$ cat src/rtl/sort_result_reader.sv
// Drains DEPTH result words after a rising sort_done; out_valid 3 cycles after the edge, 1 word / 3 cycles peak.
// Backpressure: SEND holds out_data/out_last until out_ready. Optional SORT_CHECK_EN adds a signed order checker.
module sort_result_reader #(
  parameter int DATA_W = 32,
  parameter int DEPTH  = 32,
  parameter int ADDR_W = 5
) (
  input  logic              clock,
  input  logic              reset,
  input  logic              sort_done,
  output logic              mem_rd_en,
  output logic [ADDR_W-1:0] mem_addr,
  input  logic [DATA_W-1:0] mem_rdata,
  output logic              out_valid,
  output logic [DATA_W-1:0] out_data,
  output logic              out_last,
  input  logic              out_ready,
  output logic              busy,
  output logic              drain_done,
  output logic              order_err
);

  typedef enum logic [2:0] {
    IDLE  = 3'd0,
    READ  = 3'd1,
    CAPT  = 3'd2,
    SEND  = 3'd3,
    FIN   = 3'd4,
    REARM = 3'd5
  } state_t;

  localparam logic [ADDR_W-1:0] LAST_IDX = ADDR_W'(DEPTH - 1);

  state_t            state;
  state_t            state_nxt;
  logic [ADDR_W-1:0] idx;
  logic              done_q;
  logic              start;
  logic              is_last;

  // done_q resets high so a level already present at reset release is not an edge
  assign start   = (state == IDLE) && sort_done && !done_q;
  assign is_last = (idx == LAST_IDX);

  always_ff @(posedge clock) begin
    if (!reset) begin
      state    <= IDLE;
      done_q   <= 1'b1;
      idx      <= '0;
      out_data <= '0;
    end else begin
      state  <= state_nxt;
      done_q <= sort_done;
      if (start) begin
        idx <= '0;
      end else if (state == SEND && out_ready && !is_last) begin
        idx <= idx + 1'b1;
      end
      if (state == CAPT) begin
        out_data <= mem_rdata;
      end
    end
  end

  always_comb begin
    state_nxt  = state;
    mem_rd_en  = 1'b0;
    mem_addr   = '0;
    out_valid  = 1'b0;
    out_last   = 1'b0;
    busy       = 1'b0;
    drain_done = 1'b0;
    case (state)
      IDLE: begin
        if (start) state_nxt = READ;
      end
      READ: begin
        mem_rd_en = 1'b1;
        mem_addr  = idx;
        busy      = 1'b1;
        state_nxt = CAPT;
      end
      CAPT: begin
        busy      = 1'b1;
        state_nxt = SEND;
      end
      SEND: begin
        busy      = 1'b1;
        out_valid = 1'b1;
        out_last  = is_last;
        if (out_ready) state_nxt = is_last ? FIN : READ;
      end
      FIN: begin
        drain_done = 1'b1;
        state_nxt  = REARM;
      end
      REARM: begin
        if (!sort_done) state_nxt = IDLE;
      end
      default: state_nxt = IDLE;
    endcase
  end

`ifdef SORT_CHECK_EN
  // out_data still holds the previous word while CAPT loads the new one
  always_ff @(posedge clock) begin
    if (!reset) begin
      order_err <= 1'b0;
    end else if (state == READ && idx == '0) begin
      order_err <= 1'b0;
    end else if (state == CAPT && idx != '0 &&
                 $signed(out_data) > $signed(mem_rdata)) begin
      order_err <= 1'b1;
    end
  end
`else
  assign order_err = 1'b0;
`endif

endmodule

$ cat config.mk
export PLATFORM = ihp-sg13g2
export DESIGN_NAME = sort_result_reader
export DESIGN_NICKNAME = d
export VERILOG_FILES = /design/src/rtl/sort_result_reader.sv
export SDC_FILE = /design/constraint.sdc
export NUM_CORES = 1
export LEC_CHECK = 0
export ABC_AREA = 0
export BUFFER_PORTS_ARGS = -buffer_cell sg13g2_buf_2
export CAP_MARGIN = 40
export CELL_PAD_IN_SITES_DETAIL_PLACEMENT = 0
export CELL_PAD_IN_SITES_GLOBAL_PLACEMENT = 1
export CORE_UTILIZATION = 41
export DETAILED_ROUTE_END_ITERATION = 10
export PLACE_DENSITY = 0.92
export SETUP_SLACK_MARGIN = 0.1
export SLEW_MARGIN = 20
export SYNTH_ARGS = -nofsm -noshare
export SYNTH_HDL_FRONTEND = slang
export SYNTH_SLANG_ARGS = --single-unit
$ cat constraint.sdc
create_clock -name clock -period 1.8 [get_ports clock]
set_clock_uncertainty 0.1 [all_clocks]
set_input_delay 0.36 -clock clock [delete_from_list [all_inputs] [get_ports clock]]
set_output_delay 0.36 -clock clock [all_outputs]
set_load 0.02 [all_outputs]
==> impl_metrics.env <==
export IMPL_status="completed"
export IMPL_wl_per_cell_microns=19.3
export IMPL_port_buffers=77
export IMPL_row_count=24
export IMPL_cts_buffer_depth=2
export IMPL_cap_violations=0
export IMPL_max_stage_delay_ns=0.28
export IMPL_p_leak_nw=250
export IMPL_numCtsBuffers=9
export IMPL_start_util=0.420
export IMPL_setup_viol=0
export IMPL_drive_gt1_frac=0.261
export IMPL_synthToLayoutAreaGrowth_pct=31.7
export IMPL_cts_resized_gates=0
export IMPL_wirelength_microns=6590
export IMPL_ys_ff_latch=41
export IMPL_die_area_sq_mm=0.0162
export IMPL_clock_fmax_mhz=650
export IMPL_crit_slowest_cell="nor3_1"
export IMPL_clk_pin_slew_ns=0.05
export IMPL_power_density_mw_per_mm2=398
export IMPL_dp_hpwl_microns=5330
export IMPL_hp_class="flip-flop to flip-flop"
export IMPL_cts_setup_buffers=0
export IMPL_final_util=0.553
export IMPL_synth_area_per_cell_sq_um=17.2
export IMPL_path_max_fanout=6
export IMPL_fin_crit_sh=0.855
export IMPL_die_h_microns=127
export IMPL_start_kind="flip-flop"
export IMPL_num_antenna_cells=0
export IMPL_antenna_found_initial=0
export IMPL_slew_limit_headroom=0.876
export IMPL_fin_crit_ns=1.54
export IMPL_avgViaCountPerCell=4.71
export IMPL_cp_arrival_ns=1.08
export IMPL_place_congestion=0.503
export IMPL_cts_root_buf="buf_4"
export IMPL_ir_worst_vdd_mv=3.54
export IMPL_track_usage=0.0579
export IMPL_endpoint_kind="output port"
export IMPL_register_area_sq_mm=0.00201
export IMPL_core_sq_mm=0.00832
export IMPL_num_vias=1605
export IMPL_critPathTopFamily="simple AND/OR/NAND/NOR gates"
export IMPL_drv_fanout=0
export IMPL_htreeDepth=3
export IMPL_ys_types=23
export IMPL_worst_slew_pin_slew_ns=0.310
export IMPL_ys_flop_type="dfrbpq_1"
export IMPL_antenna_left=0
export IMPL_multi_input_area_sq_mm=0.00127
export IMPL_criticalPathCategory="flip-flop to output port"
export IMPL_grt_max_degree=9
export IMPL_remaining_drc_errors=0
export IMPL_nets=372
export IMPL_cts_hold_buf=0
export IMPL_drt_iter0_drc=80
export IMPL_final_setup_tns_ns=0
export IMPL_dr_pass1_iters=4
export IMPL_place_inst=325
export IMPL_slew_viol_final=0
export IMPL_cts_tree="built"
export IMPL_yosysWarnings=1
export IMPL_grt_pass1_wl_microns=10400
export IMPL_grt_setup_unrepaired="false"
export IMPL_final_cell_mix="buf_2 (77), dfrbpq_1 (41), tiehi (41)"
export IMPL_cp_num_buf_inv=2
export IMPL_syn_area_sq_mm=0.00349
export IMPL_cts_num_sinks=41
export IMPL_synthCells=203
export IMPL_boundaryPins=79
export IMPL_finalHoldViolCount=0
export IMPL_tap_cell_count=0
export IMPL_dieWidth_microns=127
export IMPL_worstPathRequired_ns=1.34
export IMPL_synth_yosys_seq_area_share=0.575
export IMPL_first_global_vias=1709
export IMPL_final_common_cell="buf_2"
export IMPL_path_cells="inv_1 > nor3_1 > and2_1 > buf_2"
export IMPL_clock_latency_ns=0.22
export IMPL_finalNonFillerCells=341
export IMPL_grt_overflow=0
export IMPL_fin_hold_ws_ns=0.203
export IMPL_fillCellCount=485
[synth_stat cells, drive strengths merged, types with 2 or more instances]
cell / instances / share of area
nor3: 6 / 0.020
inv: 6 / 0.0094
nand2: 36 / 0.075
a21oi: 36 / 0.094
dfrbpq: 41 / 0.58
buf: 11 / 0.048
nand2b: 34 / 0.088
nand3: 2 / 0.0052
o21ai: 2 / 0.0052
and2: 8 / 0.021
nor2: 9 / 0.020
and3: 5 / 0.018
[layer usage]
| layer | wire length, microns | track usage | vias to the layer above | part of all wire |
|---|---|---|---|---|
| Metal2 | 3770 | 0.151 | 676 | 0.57 |
| Metal1 | - | - | 920 | - |
| Metal4 | 20 | 0 | 0 | 0.0030 |
| Metal3 | 2800 | 0.0884 | 9 | 0.42 |
| Metal5 | 0 | 0 | - | 0 |
[final cells by class]
type,count,area share
clock buffer,9,0.0284
sequential,41,0.437
timing repair buffer,93,0.177
multi-input combinational,143,0.276
tie,42,0.0663
inverter,6,0.00710
clock inverter,7,0.00829
[registers in the layout (all words and copies together) (netlist names)]
signal,flops
idx,5
out_data,32
state,3
done_q,1
[through the flow]
step                      worst slack, ns  area (sq um)  total power [mW]
final                               0.261          4600              1.83
after global routing                0.148          4600              1.90
after CTS                           0.237          4600              1.85
after detailed placement            0.492          4430              1.44
after global placement              0.512          4430              1.44
after floorplan                     0.481          3780              1.39
[report_power, final]
| group | internal (mW) | total (mW) | switching [mW] |
|---|---|---|---|
| logic | 0.0682 | 0.148 | 0.0793 |
| clock network | 0.195 | 0.406 | 0.210 |
| registers | 1.27 | 1.28 | 0.0105 |
| total | 1.53 | 1.83 | 0.300 |
[tightest hold or removal path, delay by kind of cell, from the launching register on]
family	cells	cell delay, ns
and+or+nand+nor	1	0.04
DFF	1	0.18
AOI/OAI and AO/OA	1	0.05
[logic make-up after synthesis]
logic type | Yosys count | share of synthesized area
AOI/OAI and AO/OA | 40 | 0.106
buffers and inverters | 17 | 0.0572
DFF | 41 | 0.575
other | 2 | 0.00416
and+or+nand+nor | 103 | 0.257
[path summary, 6_finish.rpt]
check | endpoint | cells after the start | from | slack, ns
setup / recovery | mem_addr[4] | 4 | state[0] | 0.26
hold / removal | out_data[0] | 2 | out_data[0] | 0.20
setup reg to reg | out_data[9] | 6 | state[2] | 0.49
hold reg to reg | out_data[0] | 2 | out_data[0] | 0.20
Power figures use the tool's default switching activity.
